## src/rtl/sad_min_select.sv

```systemverilog
// Picks the minimum SAD, and where it occurred (lane, beat), across the beats of one search window.
// Results are held until the consumer takes them; protocol violations latch a sticky flag.
module sad_min_select #(
    parameter int PIXELS_IN_BATCH           = 16,
    parameter int INPUT_PSAD_BITS_PER_PIXEL = 14,
    parameter int ROW_BITS                  = 4,
    localparam int COL_BITS                 = $clog2(PIXELS_IN_BATCH)
) (
    input  logic                                                 clk,
    input  logic                                                 rst_n,
    input  logic [INPUT_PSAD_BITS_PER_PIXEL*PIXELS_IN_BATCH-1:0] psad_input,
    input  logic                                                 in_valid,
    input  logic                                                 in_first,
    input  logic                                                 in_last,
    output logic                                                 in_ready,
    output logic                                                 out_valid,
    input  logic                                                 out_ready,
    output logic [INPUT_PSAD_BITS_PER_PIXEL-1:0]                 best_sad,
    output logic [COL_BITS-1:0]                                  best_col,
    output logic [ROW_BITS-1:0]                                  best_row,
    output logic                                                 protocol_err
);

    localparam int W = INPUT_PSAD_BITS_PER_PIXEL;

    typedef enum logic [1:0] {IDLE, SCAN, HOLD} state_t;

    state_t              state_q, state_d;
    logic [W-1:0]        run_sad_q, run_sad_d;
    logic [COL_BITS-1:0] run_col_q, run_col_d;
    logic [ROW_BITS-1:0] run_row_q, run_row_d;
    logic [ROW_BITS-1:0] cnt_q, cnt_d;
    logic [W-1:0]        best_sad_q, best_sad_d;
    logic [COL_BITS-1:0] best_col_q, best_col_d;
    logic [ROW_BITS-1:0] best_row_q, best_row_d;
    logic                perr_q, perr_d;

    logic [W-1:0]        beat_min;
    logic [COL_BITS-1:0] beat_col;
    logic                accept;
    logic                better;
    logic [W-1:0]        cand_sad;
    logic [COL_BITS-1:0] cand_col;
    logic [ROW_BITS-1:0] cand_row;

    // Strict less-than while scanning upward keeps the lowest lane on ties.
    always_comb begin
        beat_min = psad_input[W-1:0];
        beat_col = '0;
        for (int unsigned i = 1; i < PIXELS_IN_BATCH; i++) begin
            if (psad_input[i*W +: W] < beat_min) begin
                beat_min = psad_input[i*W +: W];
                beat_col = COL_BITS'(i);
            end
        end
    end

    assign in_ready = (state_q != HOLD);
    assign accept   = in_valid && in_ready;

    // A later beat must be strictly smaller to displace the running minimum.
    assign better   = (beat_min < run_sad_q);
    assign cand_sad = better ? beat_min : run_sad_q;
    assign cand_col = better ? beat_col : run_col_q;
    assign cand_row = better ? cnt_q    : run_row_q;

    always_comb begin
        state_d    = state_q;
        run_sad_d  = run_sad_q;
        run_col_d  = run_col_q;
        run_row_d  = run_row_q;
        cnt_d      = cnt_q;
        best_sad_d = best_sad_q;
        best_col_d = best_col_q;
        best_row_d = best_row_q;
        perr_d     = perr_q;
        case (state_q)
            IDLE, SCAN: begin
                if (accept) begin
                    if (in_first) begin
                        run_sad_d = beat_min;
                        run_col_d = beat_col;
                        run_row_d = '0;
                        cnt_d     = ROW_BITS'(1);
                        if (in_last) begin
                            best_sad_d = beat_min;
                            best_col_d = beat_col;
                            best_row_d = '0;
                            state_d    = HOLD;
                        end else begin
                            state_d = SCAN;
                        end
                    end else if (state_q == SCAN) begin
                        run_sad_d = cand_sad;
                        run_col_d = cand_col;
                        run_row_d = cand_row;
                        cnt_d     = cnt_q + ROW_BITS'(1);
                        if (cnt_q == '1) begin
                            perr_d = 1'b1;
                        end
                        if (in_last) begin
                            best_sad_d = cand_sad;
                            best_col_d = cand_col;
                            best_row_d = cand_row;
                            state_d    = HOLD;
                        end
                    end else begin
                        perr_d = 1'b1;
                    end
                end
            end
            HOLD: begin
                if (out_ready) begin
                    state_d = IDLE;
                end
            end
            default: state_d = IDLE;
        endcase
    end

    always_ff @(posedge clk or negedge rst_n) begin
        if (!rst_n) begin
            state_q    <= IDLE;
            run_sad_q  <= '1;
            run_col_q  <= '0;
            run_row_q  <= '0;
            cnt_q      <= '0;
            best_sad_q <= '1;
            best_col_q <= '0;
            best_row_q <= '0;
            perr_q     <= 1'b0;
        end else begin
            state_q    <= state_d;
            run_sad_q  <= run_sad_d;
            run_col_q  <= run_col_d;
            run_row_q  <= run_row_d;
            cnt_q      <= cnt_d;
            best_sad_q <= best_sad_d;
            best_col_q <= best_col_d;
            best_row_q <= best_row_d;
            perr_q     <= perr_d;
        end
    end

    assign out_valid    = (state_q == HOLD);
    assign best_sad     = best_sad_q;
    assign best_col     = best_col_q;
    assign best_row     = best_row_q;
    assign protocol_err = perr_q;

endmodule

```

## config.mk

```make
export PLATFORM = ihp-sg13g2
export DESIGN_NAME = sad_min_select
export DESIGN_NICKNAME = d
export VERILOG_FILES = /design/src/rtl/sad_min_select.sv
export SDC_FILE = /design/constraint.sdc
export NUM_CORES = 1
export LEC_CHECK = 0
export ABC_AREA = 1
export BUFFER_PORTS_ARGS = -buffer_cell sg13g2_buf_2
export CORE_MARGIN = 20
export CORE_UTILIZATION = 40
export DETAILED_ROUTE_END_ITERATION = 12
export PLACE_DENSITY_LB_ADDON = 0.15
export SYNTH_ARGS = -nofsm -noshare
export SYNTH_HDL_FRONTEND = slang
export SYNTH_SLANG_ARGS = --single-unit
```

## constraint.sdc

```tcl
create_clock -name clk -period 33.1 [get_ports clk]
set_clock_uncertainty 0.1 [all_clocks]
set_input_delay 1.655 -clock clk [delete_from_list [all_inputs] [get_ports clk]]
set_output_delay 1.655 -clock clk [all_outputs]
set_load 0.03 [all_outputs]
```

## ihp-sg13g2_excerpts/config.mk

```make
# Some lines of ihp-sg13g2/config.mk
# A value set with ?= is a default, which the design's own settings replace.
export DONT_USE_CELLS += \
sg13g2_lgcp_1 \
sg13g2_sighold \
sg13g2_slgcp_1 \
sg13g2_dfrbp_2
export IO_PLACER_V ?= Metal2
export IO_PLACER_H ?= Metal3
export MIN_ROUTING_LAYER    ?= Metal2
export MAX_ROUTING_LAYER    ?= Metal5
```

## ihp-sg13g2_excerpts/tech.lef

```lef
# Some lines of ihp-sg13g2/lef/sg13g2_tech.lef
LAYER Metal2
  TYPE ROUTING ;
  DIRECTION VERTICAL ;
  PITCH 0.48 ;
  WIDTH 0.20 ;
END Metal2
LAYER Metal3
  TYPE ROUTING ;
  DIRECTION HORIZONTAL ;
  PITCH 0.42 ;
  WIDTH 0.20 ;
END Metal3
LAYER Metal4
  TYPE ROUTING ;
  DIRECTION VERTICAL ;
  PITCH 0.48 ;
  WIDTH 0.20 ;
END Metal4
LAYER Metal5
  TYPE ROUTING ;
  DIRECTION HORIZONTAL ;
  PITCH 0.42 ;
  WIDTH 0.20 ;
END Metal5
# Some lines of ihp-sg13g2/lef/sg13g2_stdcell.lef
SITE CoreSite
  CLASS CORE ;
  SIZE 0.48 BY 3.78 ;
END CoreSite
```

## ihp-sg13g2_excerpts/setRC.tcl

```tcl
# Some lines of ihp-sg13g2/setRC.tcl
# kohm/um and pF/um, for estimates until the routed wires are extracted.
set_layer_rc -layer Metal2 -resistance 2.53519E-03 -capacitance 1.69121E-04
set_layer_rc -layer Metal3 -resistance 1.54329E-03 -capacitance 1.82832E-04
set_layer_rc -layer Metal4 -resistance 6.31424E-04 -capacitance 1.66454E-04
set_layer_rc -layer Metal5 -resistance 6.84051E-04 -capacitance 8.57431E-05
set_wire_rc -signal -resistance 2.07259E-03 -capacitance 1.73072E-04
set_wire_rc -clock -resistance 2.48603E-03 -capacitance 1.44812E-04
```

## ihp-sg13g2_excerpts/cells.lib

```liberty
/* Excerpt of the cell library that the flow read, with its values unchanged. It holds, for a
   selection of cell families, the type with the most total area after synthesis (run 1). It also
   covers part of the worst setup path after synthesis (run 1). Some of that path's arcs have their
   delay table, with only the index points near the path's slews and loads. The other tables are
   samples, cut to their first index points. Everything else is left out. */
/* ihp-sg13g2/lib/sg13g2_stdcell_typ_1p20V_25C.lib */
library (sg13g2_stdcell_typ_1p20V_25C) {
  delay_model : table_lookup;
  capacitive_load_unit (1,pf);
  leakage_power_unit : "1pW";
  time_unit : "1ns";
  voltage_unit : "1V";
  nom_temperature : 25;
  nom_voltage : 1.2;
  operating_conditions (sg13g2_stdcell_typ_1p20V_25C) {
    process : 1;
    temperature : 25;
    voltage : 1.2;
  }
  power_lut_template (POWER_7x7ds1) {
    variable_1 : input_transition_time;
    variable_2 : total_output_net_capacitance;
  }
  lu_table_template (TIMING_DELAY_7x7ds1) {
    variable_1 : input_net_transition;
    variable_2 : total_output_net_capacitance;
  }
  cell (sg13g2_buf_16) {
    area : 45.36;
    pin (X) {
      direction : "output";
      function : "A";
      timing () {
        related_pin : "A";
        timing_sense : positive_unate;
        timing_type : combinational;
        cell_fall (TIMING_DELAY_7x7ds1) {
          index_1 ("0.0186, 0.0966");
          index_2 ("0.001, 0.3744");
          values ( \
            "0.0631229, 0.12956", \
            "0.100157, 0.167888" \
          );
        }
      }
    }
    pin (A) {
      direction : "input";
      capacitance : 0.0170499;
    }
  }
  cell (sg13g2_dfrbpq_1) {
    area : 48.9888;
    cell_leakage_power : 510.516;
    pin (Q) {
      direction : "output";
      function : "IQ";
    }
    pin (CLK) {
      direction : "input";
      capacitance : 0.00276968;
    }
    pin (D) {
      direction : "input";
      capacitance : 0.00141962;
    }
    pin (RESET_B) {
      direction : "input";
      capacitance : 0.00508666;
    }
    ff (IQ,IQN) {
      clear : "RESET_B'";
      clocked_on : "CLK";
      next_state : "D";
    }
  }
  cell (sg13g2_inv_4) {
    area : 10.8864;
    pin (Y) {
      direction : "output";
      function : "!(A)";
      timing () {
        related_pin : "A";
        timing_sense : negative_unate;
        timing_type : combinational;
        cell_rise (TIMING_DELAY_7x7ds1) {
          index_1 ("0.0186, 0.0966");
          index_2 ("0.001, 0.0936, 0.156");
          values ( \
            "0.01671, 0.0844096, 0.127816", \
            "0.031066, 0.126824, 0.17191" \
          );
        }
      }
    }
    pin (A) {
      direction : "input";
      capacitance : 0.0112211;
    }
  }
  cell (sg13g2_nand2_1) {
    area : 7.2576;
    cell_leakage_power : 81.2456;
    pin (Y) {
      direction : "output";
      function : "!(A*B)";
      internal_power () {
        related_pin : "B";
        rise_power (POWER_7x7ds1) {
          index_1 ("0.0186, 0.0966, 0.174");
          index_2 ("0.001, 0.0234, 0.039");
          values ( \
            "0.00191815, 0.00206323, 0.00203896", \
            "0.00176814, 0.00192937, 0.00193448", \
            "0.00188254, 0.00186873, 0.00190522" \
          );
        }
      }
    }
    pin (A) {
      direction : "input";
      capacitance : 0.00288593;
    }
    pin (B) {
      direction : "input";
      capacitance : 0.00297812;
    }
  }
  cell (sg13g2_nand2_2) {
    area : 10.8864;
    pin (Y) {
      direction : "output";
      function : "!(A*B)";
      timing () {
        related_pin : "A";
        timing_sense : negative_unate;
        timing_type : combinational;
        cell_fall (TIMING_DELAY_7x7ds1) {
          index_1 ("0.0186, 0.0966");
          index_2 ("0.001, 0.0468");
          values ( \
            "0.027759, 0.128487", \
            "0.0486642, 0.169885" \
          );
        }
      }
    }
    pin (A) {
      direction : "input";
      capacitance : 0.00559162;
    }
    pin (B) {
      direction : "input";
      capacitance : 0.00571313;
    }
  }
  cell (sg13g2_nand3_1) {
    area : 9.072;
    pin (Y) {
      direction : "output";
      function : "!(A*B*C)";
      timing () {
        related_pin : "A";
        timing_sense : negative_unate;
        timing_type : combinational;
        cell_fall (TIMING_DELAY_7x7ds1) {
          index_1 ("0.0186, 0.0966");
          index_2 ("0.001, 0.0234, 0.039");
          values ( \
            "0.0439296, 0.180243, 0.273306", \
            "0.0694206, 0.217081, 0.310674" \
          );
        }
      }
    }
    pin (A) {
      direction : "input";
      capacitance : 0.00287977;
    }
    pin (B) {
      direction : "input";
      capacitance : 0.00300949;
    }
    pin (C) {
      direction : "input";
      capacitance : 0.00297917;
    }
  }
  cell (sg13g2_nor2_1) {
    area : 7.2576;
    cell_leakage_power : 82.9235;
    pin (Y) {
      direction : "output";
      function : "!(A+B)";
    }
    pin (A) {
      direction : "input";
      capacitance : 0.00304068;
    }
    pin (B) {
      direction : "input";
      capacitance : 0.00291906;
    }
  }
  cell (sg13g2_nor2_2) {
    area : 10.8864;
    pin (Y) {
      direction : "output";
      function : "!(A+B)";
      timing () {
        related_pin : "B";
        timing_sense : negative_unate;
        timing_type : combinational;
        cell_fall (TIMING_DELAY_7x7ds1) {
          index_1 ("0.0186, 0.0966");
          index_2 ("0.001, 0.0234");
          values ( \
            "0.0197571, 0.0476104", \
            "0.0386333, 0.0870498" \
          );
        }
      }
    }
    pin (A) {
      direction : "input";
      capacitance : 0.00580332;
    }
    pin (B) {
      direction : "input";
      capacitance : 0.00560432;
    }
  }
}
```

Yosys cells after proc, flatten, opt, wreduce, memory -nomap -nowiden

Index checks and enable logic that the tools add are counted.

Bits in registers: 51
Input bits: 230
Output and inout port bits: 25
Word-level logic and storage cells: 106

Add/sub/neg operators: 1
Magnitude comparators: 16
Equality and inequality tests: 9
Multiplexer cells: 62
Bitwise logic cells: 1
Reductions and logical operators: 8

Operators with widths:

| cell                  | number |
|---|---|
| $mux W14              | 22 |
| $lt A14 B14 Y1        | 16 |
| $mux W4               | 30 |
| $mux W2               | 6 |
| $reduce_and A4 Y1     | 3 |
| $ne A3 B3 Y1 const B  | 2 |
| $add A4 B1 Y4 const B | 1 |
| $eq A4 B4 Y1 const B  | 1 |
| $ne A2 B1 Y1 const B  | 2 |
| $ne A2 B2 Y1 const B  | 2 |
| $pmux W2 S2           | 1 |
| $mux W1               | 3 |
| $reduce_and A3 Y1     | 1 |
| $eq A2 B1 Y1 const B  | 1 |
| $eq A2 B2 Y1 const B  | 1 |
| $logic_not A2 Y1      | 1 |
| $reduce_bool A2 Y1    | 1 |
| $reduce_or A2 Y1      | 1 |
| $logic_and A1 B1 Y1   | 1 |
| $not A1 Y1            | 1 |

Depth between registers and ports, before layout

Gate-level depths: netlist (run 1).

Depth in word-level cells: 35
Gate-level depth with buffers: 250
Mapped depth without buffers: 233

Worst setup path after synthesis (run 1)

OpenSTA, ideal clock, no wires.

Path kind: input to register
Start: input port psad_input[3]
End: register run_sad_q[6]
Setup time: 117 ps
Data arrival time: 14427 ps
Data required time: 32883 ps
Path slack: 18455 ps
Stages: 177
Buffers on the path: 48
Path through: inv_4 > nor2_2 > nor2_1 > nand3_1 > nand2_2 > nand2_2 > nand2_2 > nand2_2 > nand2_1 > nand2_2 > nand2_2 > nand2_2 > nand2_2 > nand2_2 > nand2_2 > nand2_2 > buf_8 > buf_16 > [... 141 more ...] > nor2_2 > nand2_2 > nand2_2 > nand2_2 > nand2_2 > nand2_2 > nand2_2 > nand2_2 > nand2_2 > nand2_2 > nand2_2 > nand2_2 > nand2_2 > buf_8 > buf_16 > nand2_2 > nand3_1 > nand2_1

Longest elaborated chain between the ends: 34

Ends and longest elaborated chain:

| what                 | line | text |
|---|---|---|
| from (decl)          | 11   | `input logic [INPUT_PSAD_BITS_PER_PIXEL*PIXELS_IN_BATCH-1:0] psad_input,` |
| $lt A14 B14 Y1       | 51   | `if (psad_input[i*W +: W] < beat_min) begin` |
| $mux W14 (*)         | 51   |  |
| $lt A14 B14 Y1       | 51   |  |
| $mux W14 (*)         | 51   |  |
| $lt A14 B14 Y1       | 51   |  |
| $mux W14 (*)         | 51   |  |
| $lt A14 B14 Y1       | 51   |  |
| $mux W14 (*)         | 51   |  |
| [... 18 more ...]    | -    |  |
| $lt A14 B14 Y1       | 51   |  |
| $mux W14 (*)         | 51   |  |
| $lt A14 B14 Y1       | 51   |  |
| $mux W14 (*)         | 51   |  |
| $lt A14 B14 Y1       | 62   | `assign better = (beat_min < run_sad_q);` |
| $mux W14             | 63   | `assign cand_sad = better ? beat_min : run_sad_q;` |
| $mux W14             | 93   | `end else if (state_q == SCAN) begin` |
| $mux W14 (*)         | 80   | `if (in_first) begin` |
| to (signal assigned) | 134  | `run_sad_q <= run_sad_d;` |
| to (decl)            | 29   | `logic [W-1:0] run_sad_q, run_sad_d;` |

Mark *: on every way between the ends. The rest lies on a longest branch, timed or not. The select of a mux whose other input is x is not followed.
A chain may end at the register's enable or synchronous reset.

Worst setup path in the final report (run 1)

Start: input port psad_input[3]
End: register best_sad_q[5] (netlist: best_sad[5])

Longest elaborated chain between the ends: 35
Elaborated cells on any way between the ends: 36
Those cells by class: order compare (16); mux (20)

Ends and longest elaborated chain:

| what                 | line | text |
|---|---|---|
| $lt A14 B14 Y1       | 51   |  |
| $mux W14 (*)         | 51   |  |
| $lt A14 B14 Y1       | 51   |  |
| $mux W14 (*)         | 51   |  |
| $lt A14 B14 Y1       | 51   |  |
| $mux W14 (*)         | 51   |  |
| $lt A14 B14 Y1       | 51   |  |
| $mux W14 (*)         | 51   |  |
| [... 19 more ...]    | -    |  |
| $mux W14 (*)         | 51   |  |
| $lt A14 B14 Y1       | 51   |  |
| $mux W14 (*)         | 51   |  |
| $lt A14 B14 Y1       | 62   |  |
| $mux W14             | 63   |  |
| $mux W14             | 101  | `if (in_last) begin` |
| $mux W14             | 93   |  |
| $mux W14 (*)         | 80   |  |
| to (signal assigned) | 138  | `best_sad_q <= best_sad_d;` |
| to (decl)            | 33   | `logic [W-1:0] best_sad_q, best_sad_d;` |

Marks and branches as above.

The excerpt's cells in the synthesized netlist (run 1)

Cells by type:

| library cell                  | number | total area (um^2) |
|---|---|---|
| nand2_1                       | 507    | 3679.6 |
| dfrbpq_1                      | 51     | 2498.4 |
| nor2_1                        | 261    | 1894.2 |
| buf_16                        | 29     | 1315.4 |
| nand3_1                       | 126    | 1143.1 |
| nand2_2                       | 99     | 1077.8 |
| nor2_2                        | 15     | 163.3 |
| inv_4                         | 4      | 43.5 |
| types not in the excerpt (28) | 681    | 6156.6 |
| total                         | 1773   | 17971.9 |

Slew, load and delay along the worst setup path after synthesis (run 1)

OpenSTA, ideal clock, no wires.

Path kind: input to register
Input arrival: 1.6550 ns

Arcs:

| library cell       | timing arc | edges        | input slew (ns) | fanout | load (pF) | arc delay (ns) | arrival at the output (ns) |
|---|---|---|---|---|---|---|---|
| inv_4              | A to Y     | fall to rise | 0.0000          | 2      | 0.0092    | 0.0187         | 1.6737 |
| nor2_2             | B to Y     | rise to fall | 0.0139          | 2      | 0.0059    | 0.0244         | 1.6981 |
| nor2_1             | A to Y     | fall to rise | 0.0167          | 1      | 0.0029    | 0.0526         | 1.7507 |
| nand3_1            | A to Y     | rise to fall | 0.0424          | 1      | 0.0055    | 0.0798         | 1.8304 |
| nand2_2            | A to Y     | fall to rise | 0.0732          | 1      | 0.0057    | 0.0419         | 1.8723 |
| nand2_2            | A to Y     | rise to fall | 0.0326          | 1      | 0.0055    | 0.0418         | 1.9141 |
| nand2_2            | A to Y     | fall to rise | 0.0316          | 1      | 0.0057    | 0.0307         | 1.9448 |
| nand2_2            | A to Y     | rise to fall | 0.0284          | 1      | 0.0028    | 0.0346         | 1.9794 |
| nand2_1            | A to Y     | fall to rise | 0.0235          | 1      | 0.0057    | 0.0377         | 2.0171 |
| nand2_2            | A to Y     | rise to fall | 0.0381          | 1      | 0.0055    | 0.0434         | 2.0605 |
| nand2_2            | A to Y     | fall to rise | 0.0451          | 1      | 0.0057    | 0.0344         | 2.0948 |
| nand2_2            | A to Y     | rise to fall | 0.0322          | 1      | 0.0055    | 0.0417         | 2.1365 |
| [... 153 more ...] | -          | -            | -               | -      | -         | -              | - |
| nand2_2            | A to Y     | rise to fall | 0.0369          | 1      | 0.0055    | 0.0430         | 13.8414 |
| nand2_2            | A to Y     | fall to rise | 0.0341          | 1      | 0.0057    | 0.0314         | 13.8728 |
| nand2_2            | A to Y     | rise to fall | 0.0363          | 1      | 0.0055    | 0.0428         | 13.9157 |
| nand2_2            | A to Y     | fall to rise | 0.0394          | 1      | 0.0057    | 0.0328         | 13.9485 |
| nand2_2            | A to Y     | rise to fall | 0.0326          | 4      | 0.0140    | 0.0612         | 14.0097 |
| nand2_2            | A to Y     | fall to rise | 0.0627          | 4      | 0.0212    | 0.0661         | 14.0758 |
| nand2_2            | A to Y     | rise to fall | 0.0656          | 1      | 0.0084    | 0.0587         | 14.1345 |
| buf_8              | A to X     | fall to fall | 0.0455          | 9      | 0.0395    | 0.0895         | 14.2240 |
| buf_16             | A to X     | fall to fall | 0.0311          | 10     | 0.0550    | 0.0787         | 14.3027 |
| nand2_2            | A to Y     | fall to rise | 0.0266          | 2      | 0.0058    | 0.0296         | 14.3323 |
| nand3_1            | A to Y     | rise to fall | 0.0383          | 1      | 0.0028    | 0.0618         | 14.3941 |
| nand2_1            | A to Y     | fall to rise | 0.0519          | 1      | 0.0014    | 0.0330         | 14.4271 |

Data arrival time: 14.4271 ns
Data required time: 32.8825 ns
Path slack: 18.4554 ns

==> metrics.log, run 1 <==
INFO  metric detailedPlacementHpwl = 40.5 mm
INFO  metric internal-power = 226 uW
INFO  metric cellPowerDensity = 21.7 nW/um^2
INFO  metric vias = 11500
INFO  metric reg2reg_capture_point = best_sad[5]
INFO  metric mostFrequentLayoutCells = sg13g2_nand2_1 (507), sg13g2_nor2_1 (261), sg13g2_buf_2 (254)
INFO  metric synthFlopType = sg13g2_dfrbpq_1
INFO  metric worstMarginPinSlew = 517 ps
INFO  metric slew_headroom = 79.4%
INFO  metric fp.dieW = 252 microns
INFO  metric ys_types = 36
INFO  metric syn-num-nets = 2003
INFO  metric die_y = 252 microns
INFO  metric cts-buffers-inserted = 9
INFO  metric post_cts.resized_instances = 0
INFO  metric cts_setup_buffers = 0
INFO  metric hold_start = state_q[1]
INFO  metric post-route-drc-count = 0
INFO  metric outcome = complete, no violations
INFO  metric worst_ir_drop_vdd = 645 uV
INFO  metric setup_viol = 0
INFO  metric min_path_type = register to register
INFO  metric floorplan.core_area = 44000 sq um
INFO  metric critical_path_required = 33060 ps
INFO  metric worstSetupStartpoint = psad_input[3]
INFO  metric port_buffers = 254
INFO  metric portion_of_total_power_attributed_to_combinational_logic = 59.4%
INFO  metric static-leakage-power = 1.59 uW
INFO  metric post_synth_main_area_contributors = sg13g2_nand2_1 (20%), sg13g2_dfrbpq_1 (14%), sg13g2_nor2_1 (11%)
INFO  metric drt.antenna.violating_nets = 0
INFO  metric starting_density = 40.8%
INFO  metric part_of_the_cycle_the_worst_path_needs = 59.1%
INFO  metric fillerInstances = 3074
INFO  metric metal2_length = 23.6 mm
INFO  metric layout-drive-gt1-share = 20.7%
INFO  metric synthesis.area = 18000 sq um
INFO  metric cts.reportedPaths.clkPinSlew = 30 ps
INFO  metric grt_overflow_total = 0
INFO  metric timing_worst_setup_path_type = input pin to register
INFO  metric dpl_cell_area = 18800 sq um
INFO  metric timing.critical_path.to_type = register
INFO  metric timing.setup.tns = 0 ps
INFO  metric final_core_util = 43.3%
INFO  metric routed_via_density = 5.63
INFO  metric clock-root-buffer = sg13g2_buf_8
INFO  metric holdPathStages = 1
INFO  metric max-cap-violations = 0
INFO  metric floorplan.rows = 55
INFO  metric arrival_time_of_data_at_the_critical_path_endpoint = 19500 ps
INFO  metric netlist.top_cell.by_area = sg13g2_nand2_1
INFO  metric critPathMostFrequentCell = sg13g2_nand2_1
INFO  metric metal3_wl = 20.6 mm
INFO  metric fanout_violations = 0
INFO  metric first_global_vias = 11300
INFO  metric r2r_cells = 22
INFO  metric ys_warn_count = 1
INFO  metric die_area = 63500 sq um
INFO  metric post-route-cell-area = 19000 sq um
INFO  metric clkPwrFrac = 9.1%
INFO  metric critPathLaunchType = input pin
INFO  metric swShare = 44.8%
INFO  metric io_pins = 255
INFO  metric tritoncts = done
INFO  metric finalHoldViolations = 0
INFO  metric syn_avg_cell_area = 10.1 sq um
INFO  metric num_tap_cells = 0
INFO  metric pin_count_of_the_biggest_net_entering_global_routing = 9
INFO  metric max_freq = 0.0512 GHz
INFO  metric hold_path_end = state_q[0]
INFO  metric grt_first_pass_wirelength = 69.9 mm
INFO  metric wirelength = 45.5 mm
INFO  metric rsz0062_at_grt = false
INFO  metric finalWeightedCongestion = 0.568
INFO  metric cts_num_sinks = 51
INFO  metric layout.cells.most_common = sg13g2_nand2_1
INFO  metric crit-reg2reg-launch = run_sad_q[0]
INFO  metric crit_fanout = 8
INFO  metric routed.top_layer = Metal5
INFO  metric cp_slowest_cell = sg13g2_buf_1
INFO  metric finalCriticalPeriod = 19550 ps
INFO  metric post-synth-top-area-fraction = 20.5%
INFO  metric seq_power_share = 31.5%
INFO  metric p_switching = 185 uW
INFO  metric clockBufferDepth = 2
INFO  metric grt_antenna_before_repair = 0
INFO  metric global_route.usage.total = 9.21%
INFO  metric ant_diodes = 0
INFO  metric wl_metal4 = 1.31 mm
INFO  metric nets = 2274
INFO  metric finalMaxSlewViolations = 0
INFO  metric htree_num_levels = 3
INFO  metric wire_length_per_cell = 22.2 microns
INFO  metric syn_inst = 1773
INFO  metric total_power = 412 uW
INFO  metric synth.ff_latch_count = 51
INFO  metric hold_buffers = 0
INFO  metric rrSetupSlack = 31220 ps
INFO  metric area_delta_synth_final = 5.98%
INFO  metric synth-seq-area-share = 13.9%
INFO  metric drt_pre_antenna_iters = 5
INFO  metric cp_slowest_stage_delay = 260 ps
INFO  metric drt_iter0_drc = 594
INFO  metric clk_latency = 180 ps
[layout make-up]
cell class                 count  area, sq um  share of cell area [%]
clock buffer                   9          212                    1.11
sequential                    51         2500                    13.1
inverter                     231         1300                    6.83
multi-input combinational   1423        12200                    63.9
clock inverter                 5         27.2                   0.143
timing repair buffer         328         2840                    14.9
[metal layers]
| layer | up-vias | GRT usage (%) |
|---|---|---|
| Metal5 | - | 0 |
| Metal4 | 2 | 0.0138 |
| Metal3 | 227 | 15.0 |
| Metal2 | 5129 | 22.6 |
| Metal1 | 6158 | - |
[critical path: cells and delay by family]
family	cells	cell delay [ps]
buf+inv	42	6010
compound gates	19	2080
simple gates	156	9740
[sequential cells by signal, summed over array words and instances (netlist names)]
register / count
cnt_q: 4
best_sad: 14
run_sad_q: 14
run_col_q: 4
protocol_err: 1
state_q: 2
best_col: 4
run_row_q: 4
best_row: 4
[worst max path at each step]
stage	to	slack [ps]
finish	best_sad[5]	13550
global route	best_sad[5]	11420
global placement	best_sad[5]	14320
CTS	best_sad[5]	13740
floorplan	run_sad_q[6]	18460
detailed placement	best_sad[5]	13600
[cells in the mapped netlist, drive strengths merged (2+ instances only)]
| cell type | n |
|---|---|
| a21o | 14 |
| inv | 231 |
| nand3 | 126 |
| dfrbpq | 51 |
| nor2 | 276 |
| nand2b | 21 |
| xnor2 | 7 |
| o21ai | 142 |
| buf | 67 |
| nor3 | 22 |
| nand3b | 2 |
| nor4 | 10 |
| or2 | 4 |
| a221oi | 4 |
| a21oi | 91 |
| nand4 | 6 |
| nor2b | 35 |
| nand2 | 606 |
| and3 | 3 |
| and2 | 13 |
| a22oi | 40 |
[through the flow]
step	std cells	setup WS (ps)	hold WS [ps]
5_1_grt	2047	11420	198
4_1_cts	2047	13740	178
3_5_place_dp	2033	13600	162
3_3_place_gp	2033	14320	171
2_1_floorplan	1773	18460	149
6_report	2047	13550	176
[power by group through the flow]
stage / clock, uW / combinational (uW) / sequential (uW)
finish: 37.5 / 245 / 130
global route: 39.4 / 277 / 132
CTS: 37.1 / 244 / 130
detailed placement: 0 / 243 / 131
global placement: 0 / 241 / 131
floorplan: 0 / 212 / 131
[cell families after synthesis]
kind of cell / Yosys count / synth area share, %
xor gates and xnor gates: 7 / 0.565
muxes: 1 / 0.101
buffers and inverters: 299 / 18.4
AOI/OAI and AO/OA: 291 / 15.9
and+or+nand+nor: 1124 / 51.1
DFF: 51 / 13.9
Note: power is estimated with default switching activity, not from simulation.
==> run 2: changes to the inputs <==
==> constraint.sdc (replaced) <==
create_clock -name clk -period 20.3 [get_ports clk]
set_clock_uncertainty 0.1 [all_clocks]
set_input_delay 1.015 -clock clk [delete_from_list [all_inputs] [get_ports clk]]
set_output_delay 1.015 -clock clk [all_outputs]
set_load 0.03 [all_outputs]
==> run 2 against run 1 <==
Net effect:
- power rose by 63%
- sequential share of layout area decreased by 0.097 points
- via count fell by 0.46%
- critical path type unchanged
- highest routed layer is now Metal4
==> metrics.log, run 2 (same netlist as run 1, synthesis figures left out) <==
INFO  metric outcome = complete, no violations
INFO  metric finalHoldViolations = 0 (unchanged)
INFO  metric fillerInstances = 3065 (-0.29%)
INFO  metric crit-reg2reg-launch = run_sad_q[1]
INFO  metric cp_slowest_stage_delay = 190 ps (-70 ps)
INFO  metric drt_pre_antenna_iters = 5 (unchanged)
INFO  metric timing_worst_setup_path_type = input pin to register
INFO  metric worst_ir_drop_vdd = 863 uV (+34%)
INFO  metric num_tap_cells = 0 (unchanged)
INFO  metric die_area = 63500 sq um (unchanged)
INFO  metric clockBufferDepth = 2 (unchanged)
INFO  metric part_of_the_cycle_the_worst_path_needs = 89.3%
INFO  metric cts-buffers-inserted = 9 (unchanged)
INFO  metric multi_input_comb_area = 12200 sq um (unchanged)
INFO  metric slew_headroom = 83.4% (+4.0 points)
INFO  metric mostFrequentLayoutCells = sg13g2_nand2_1 (507), sg13g2_buf_2 (268), sg13g2_nor2_1 (261)
INFO  metric finalMaxSlewViolations = 0 (unchanged)
INFO  metric htree_num_levels = 3 (unchanged)
INFO  metric routed_via_density = 5.56 (-1.2%)
INFO  metric rrSetupSlack = 18330 ps (-12890 ps)
INFO  metric wire_length_per_cell = 21.9 microns (-1.4%)
INFO  metric hold_start = protocol_err
INFO  metric cellPowerDensity = 35.0 nW/um^2 (+62%)
INFO  metric nets = 2290 (+0.70%)
INFO  metric floorplan.rows = 55 (unchanged)
INFO  metric max-cap-violations = 0 (unchanged)
INFO  metric clock-root-buffer = sg13g2_buf_8
INFO  metric cts_num_sinks = 51 (unchanged)
INFO  metric arrival_time_of_data_at_the_critical_path_endpoint = 18090 ps (-1410 ps)
INFO  metric port_buffers = 254 (unchanged)
INFO  metric first_global_vias = 11500 (+1.3%)
INFO  metric layout.cells.most_common = sg13g2_nand2_1
INFO  metric die_y = 252 microns (unchanged)
INFO  metric post-route-drc-count = 0 (unchanged)
INFO  metric reg2reg_capture_point = best_sad[4]
INFO  metric finalWeightedCongestion = 0.558 (-1.8%)
INFO  metric floorplan.core_area = 44000 sq um (unchanged)
INFO  metric ant_diodes = 0 (unchanged)
INFO  metric cp_slowest_cell = sg13g2_o21ai_1
INFO  metric crit_fanout = 8 (unchanged)
INFO  metric area_delta_synth_final = 6.76%
INFO  metric io_pins = 255 (unchanged)
INFO  metric critical_path_required = 20260 ps (-12800 ps)
INFO  metric drt_iter0_drc = 616 (+3.7%)
INFO  metric worstMarginPinSlew = 415 ps (-101 ps)
INFO  metric pin_count_of_the_biggest_net_entering_global_routing = 9 (unchanged)
INFO  metric tritoncts = done
INFO  metric fp.dieW = 252 microns (unchanged)
INFO  metric finalCriticalPeriod = 18130 ps
INFO  metric min_path_type = register to register
INFO  metric static-leakage-power = 1.59 uW (-0.30%)
INFO  metric cts.reportedPaths.clkPinSlew = 30 ps (about the same)
INFO  metric layout-drive-gt1-share = 21.2% (+0.52 points)
INFO  metric r2r_cells = 23 (+4.5%)
INFO  metric grt_antenna_before_repair = 0 (unchanged)
INFO  metric wirelength = 45.2 mm (-0.68%)
INFO  metric max_freq = 0.0552 GHz
INFO  metric layout.area.seq = 2500 sq um (unchanged)
INFO  metric grt_first_pass_wirelength = 70.7 mm (+1.2%)
INFO  metric grt_overflow_total = 0 (unchanged)
INFO  metric detailedPlacementHpwl = 40.4 mm (-0.43%)
INFO  metric hold-worst-slack = 180 ps (+4.40 ps)
INFO  metric rsz0062_at_grt = false
INFO  metric global_route.usage.total = 9.23% (+0.024 points)
INFO  metric setup_viol = 0 (unchanged)
INFO  metric hold_buffers = 0 (unchanged)
INFO  metric holdPathStages = 1 (unchanged)
INFO  metric fanout_violations = 0 (unchanged)
INFO  metric vias = 11500 (-0.46%)
INFO  metric timing.setup.tns = 0 ps (unchanged)
INFO  metric starting_density = 40.8% (unchanged)
INFO  metric drt.antenna.violating_nets = 0 (unchanged)
INFO  metric clk_latency = 180 ps (about the same)
INFO  metric critPathMostFrequentCell = sg13g2_nand2_2
INFO  metric critPathLaunchType = input pin
INFO  metric timing.critical_path.to_type = register
INFO  metric hold_path_end = protocol_err
run 2: changes by cell type in the layout (fill, tap and decap cells not counted), sizes merged:
| cell | before | now |
|---|---|---|
| buf | 337 | 353 |
run 2: metrics by stage:
stage          instances  util, %  worst slack, ps  power [uW]  area [sq um]
2_1_floorplan       1773        -             6300         559         18000
3_3_place_gp        2031     42.7             1960         606         18800
3_5_place_dp        2031     42.7             1360         608         18800
4_1_cts             2045     43.2             1520         669         19000
5_1_grt             2063     43.6             37.3         733         19200
6_report            2063     43.6             2170         672         19200
run 2: critical path: cells and delay by family:
family                 cells  cell delay, ps
AOI/OAI and AO/OA         14            1660
buffers and inverters     40            5340
and+or+nand+nor          150            9990
run 2: worst max-delay path by stage:
| stage | startpoint | end | slack (ps) |
|---|---|---|---|
| floorplan | psad_input[3] | run_sad_q[6] | 6300 |
| global placement | psad_input[1] | best_sad[4] | 1960 |
| detailed placement | psad_input[3] | best_sad[4] | 1360 |
| CTS | psad_input[3] | best_sad[4] | 1520 |
| global route | psad_input[1] | best_sad[0] | 40 |
| finish | psad_input[1] | best_sad[2] | 2170 |
run 2: power breakdown:
part	switching (uW)	internal, uW	total, uW
Clock	25.9	33.4	60.6
Combinational	256	144	400
Sequential	17.3	194	211
Total	300	371	672
run 2: area by class of cell:
class / instances / area share [%]
Sequential cell: 51 / 13.0
Inverter: 231 / 6.78
Multi-Input combinational cell: 1423 / 63.4
Clock inverter: 5 / 0.142
Timing Repair Buffer: 344 / 15.5
Clock buffer: 9 / 1.11
run 2: routing by layer:
| layer | global-route usage, % | vias to the layer above | routed length [microns] |
|---|---|---|---|
| Metal5 | 0 | - | 0 |
| Metal4 | 0 | 0 | 1250 |
| Metal3 | 15.1 | 203 | 20600 |
| Metal2 | 22.6 | 5066 | 23400 |
| Metal1 | - | 6194 | - |
run 2: what timing repair did:
action | 4_1_cts | 5_1_grt
endpoints found under the hold margin | 0 | 0
resized for setup | 0 | 11
endpoints found under the setup margin | 0 | 42
setup buffers | 0 | 18
==> run 3: changes to the inputs <==
--- a/config.mk
+++ b/config.mk
@@ -11,6 +11,7 @@
 export CORE_UTILIZATION = 40
 export DETAILED_ROUTE_END_ITERATION = 12
 export PLACE_DENSITY_LB_ADDON = 0.15
+export REMOVE_ABC_BUFFERS = 1
 export SYNTH_ARGS = -nofsm -noshare
 export SYNTH_HDL_FRONTEND = slang
 export SYNTH_SLANG_ARGS = --single-unit
==> run 3 against run 2 <==
Net effect:
- register-to-register slack better by 120 ps
- sequential share of layout area barely moved
- cell area grew 0.10%
- setup slack worse by 290 ps
- maximum frequency is 1.6% lower
- combinational power rose by 2%
- sequential cell count is the same
- critical endpoint is now best_sad[4]
- highest routed layer is now Metal5
==> metrics.log, run 3 (same netlist as run 1, synthesis figures left out) <==
INFO  metric outcome = complete, no violations
INFO  metric dpl_cell_area = 18800 sq um (about the same)
INFO  metric final_critical_path_setup_slack = 1880 ps (-290 ps)
INFO  metric drt.antenna.violating_nets = 0 (unchanged)
INFO  metric layout.cells.most_common = sg13g2_nand2_1
INFO  metric min_path_type = register to register
INFO  metric wire_length_per_cell = 22.5 microns (+2.7%)
INFO  metric port_buffers = 254 (unchanged)
INFO  metric worstSetupEndpoint = best_sad[4]
INFO  metric first_global_vias = 11400 (-1.1%)
INFO  metric setup_viol = 0 (unchanged)
INFO  metric vias = 11600 (+0.89%)
INFO  metric clockBufferDepth = 2 (unchanged)
INFO  metric nets = 2293 (+0.13%)
INFO  metric clock-root-buffer = sg13g2_buf_8
INFO  metric detailedPlacementHpwl = 41.0 mm (+1.6%)
INFO  metric cp_slowest_stage_delay = 230 ps (+40 ps)
INFO  metric grt_overflow_total = 0 (unchanged)
INFO  metric floorplan.core_area = 44000 sq um (unchanged)
INFO  metric fanout_violations = 0 (unchanged)
INFO  metric floorplan.rows = 55 (unchanged)
INFO  metric die_area = 63500 sq um (unchanged)
INFO  metric timing_worst_setup_path_type = input pin to register
INFO  metric ant_diodes = 0 (unchanged)
INFO  metric post-route-cell-area = 19200 sq um (+0.10%)
INFO  metric htree_num_levels = 3 (unchanged)
INFO  metric crit_fanout = 8 (unchanged)
INFO  metric total_power = 680 uW (+1.1%)
INFO  metric worstSetupStartpoint = psad_input[1]
INFO  metric num_tap_cells = 0 (unchanged)
INFO  metric global_route.usage.total = 9.33% (+0.098 points)
INFO  metric cts_num_sinks = 51 (unchanged)
INFO  metric critPathLaunchType = input pin
INFO  metric starting_density = 40.8% (unchanged)
INFO  metric mostFrequentLayoutCells = sg13g2_nand2_1 (507), sg13g2_buf_2 (267), sg13g2_nor2_1 (261)
INFO  metric worstMarginPinSlew = 452 ps (+36.6 ps)
INFO  metric io_pins = 255 (unchanged)
INFO  metric drt_pre_antenna_iters = 4 (-1)
INFO  metric finalHoldViolations = 0 (unchanged)
INFO  metric finalMaxSlewViolations = 0 (unchanged)
INFO  metric post-route-drc-count = 0 (unchanged)
INFO  metric crit-reg2reg-launch = run_sad_q[1]
INFO  metric reg2reg_capture_point = best_sad[4]
INFO  metric tritoncts = done
INFO  metric fp.dieW = 252 microns (unchanged)
INFO  metric timing.critical_path.to_type = register
INFO  metric static-leakage-power = 1.58 uW (-0.50%)
INFO  metric clk_latency = 180 ps (about the same)
INFO  metric arrival_time_of_data_at_the_critical_path_endpoint = 18380 ps (+290 ps)
INFO  metric layout-drive-gt1-share = 21.1% (-0.079 points)
INFO  metric part_of_the_cycle_the_worst_path_needs = 90.8% (+1.4 points)
INFO  metric cts-buffers-inserted = 9 (unchanged)
INFO  metric routed_via_density = 5.60 (+0.74%)
INFO  metric worst_ir_drop_vdd = 1680 uV (+95%)
INFO  metric r2r_cells = 22 (-4.3%)
INFO  metric rrSetupSlack = 18450 ps (+120 ps)
INFO  metric critical_path_required = 20260 ps (about the same)
INFO  metric cellPowerDensity = 35.4 nW/um^2 (+1.0%)
INFO  metric pin_count_of_the_biggest_net_entering_global_routing = 9 (unchanged)
INFO  metric finalWeightedCongestion = 0.576 (+3.4%)
INFO  metric critPathMostFrequentCell = sg13g2_nand2_2
INFO  metric slew_headroom = 82.0% (-1.5 points)
INFO  metric wirelength = 46.5 mm (+2.9%)
INFO  metric drt_iter0_drc = 580 (-5.8%)
INFO  metric area_delta_synth_final = 6.87%
INFO  metric finalCriticalPeriod = 18420 ps (+290 ps)
INFO  metric cts.reportedPaths.clkPinSlew = 30 ps (about the same)
INFO  metric die_y = 252 microns (unchanged)
INFO  metric grt_antenna_before_repair = 0 (unchanged)
INFO  metric max-cap-violations = 0 (unchanged)
INFO  metric grt_first_pass_wirelength = 70.5 mm (-0.33%)
INFO  metric cp_slowest_cell = sg13g2_a221oi_1
INFO  metric max_freq = 0.0543 GHz (-1.6%)
INFO  metric dp_worst_setup_slack = 1160 ps (-197 ps)
## run 3: what timing repair did
action,in CTS,in global routing
gates resized for setup,0,8
setup buffers,0,19
hold buffers,0,0
endpoints found under the setup margin,0,42
## run 3: power breakdown
part	internal, uW	switching, uW
clock	33.4	25.7
sequential	194	17.9
combinational	145	262
total	373	306
## run 3: how the worst min path moves through the flow
stage               start          to  slack, ps  depth (start not counted)
6_report       state_q[1]  state_q[0]        180                          1
2_1_floorplan  state_q[1]  state_q[0]        150                          1
5_1_grt        state_q[1]  state_q[0]        200                          1
3_5_place_dp   state_q[1]  state_q[0]        170                          1
4_1_cts        state_q[1]  state_q[0]        170                          1
3_3_place_gp   state_q[1]  state_q[0]        160                          1
## run 3: final cells by class
| type | count | area, sq um |
|---|---|---|
| fill | 3083 | 24800 |
| multi-input combinational | 1423 | 12200 |
| timing repair buffer | 347 | 3000 |
| sequential | 51 | 2500 |
| inverter | 231 | 1300 |
| clock buffer | 9 | 212 |
| clock inverter | 5 | 27.2 |
## run 3: through the flow
stage / hold slack (ps) / instances / util, % / setup TNS [ps]
after floorplan: 149 / 1705 / - / 0
after global placement: 159 / 2033 / 42.7 / 0
after detailed placement: 173 / 2033 / 42.7 / 0
after CTS: 175 / 2047 / 43.3 / 0
after global routing: 199 / 2066 / 43.6 / -896
final: 176 / 2066 / 43.6 / 0
## run 3: routing by layer
metal / GRT usage (%) / vias to the layer above / wire length (microns)
Metal5: 0 / - / 3
Metal4: 0 / 2 / 1470
Metal3: 15.9 / 273 / 21800
Metal1: - / 6206 / -
Metal2: 22.0 / 5084 / 23200
## run 3: critical path, delay by kind of cell
kind            cells  cell delay (ps)
compound gates     24             2860
buf+inv            41             5520
simple gates      146             9010
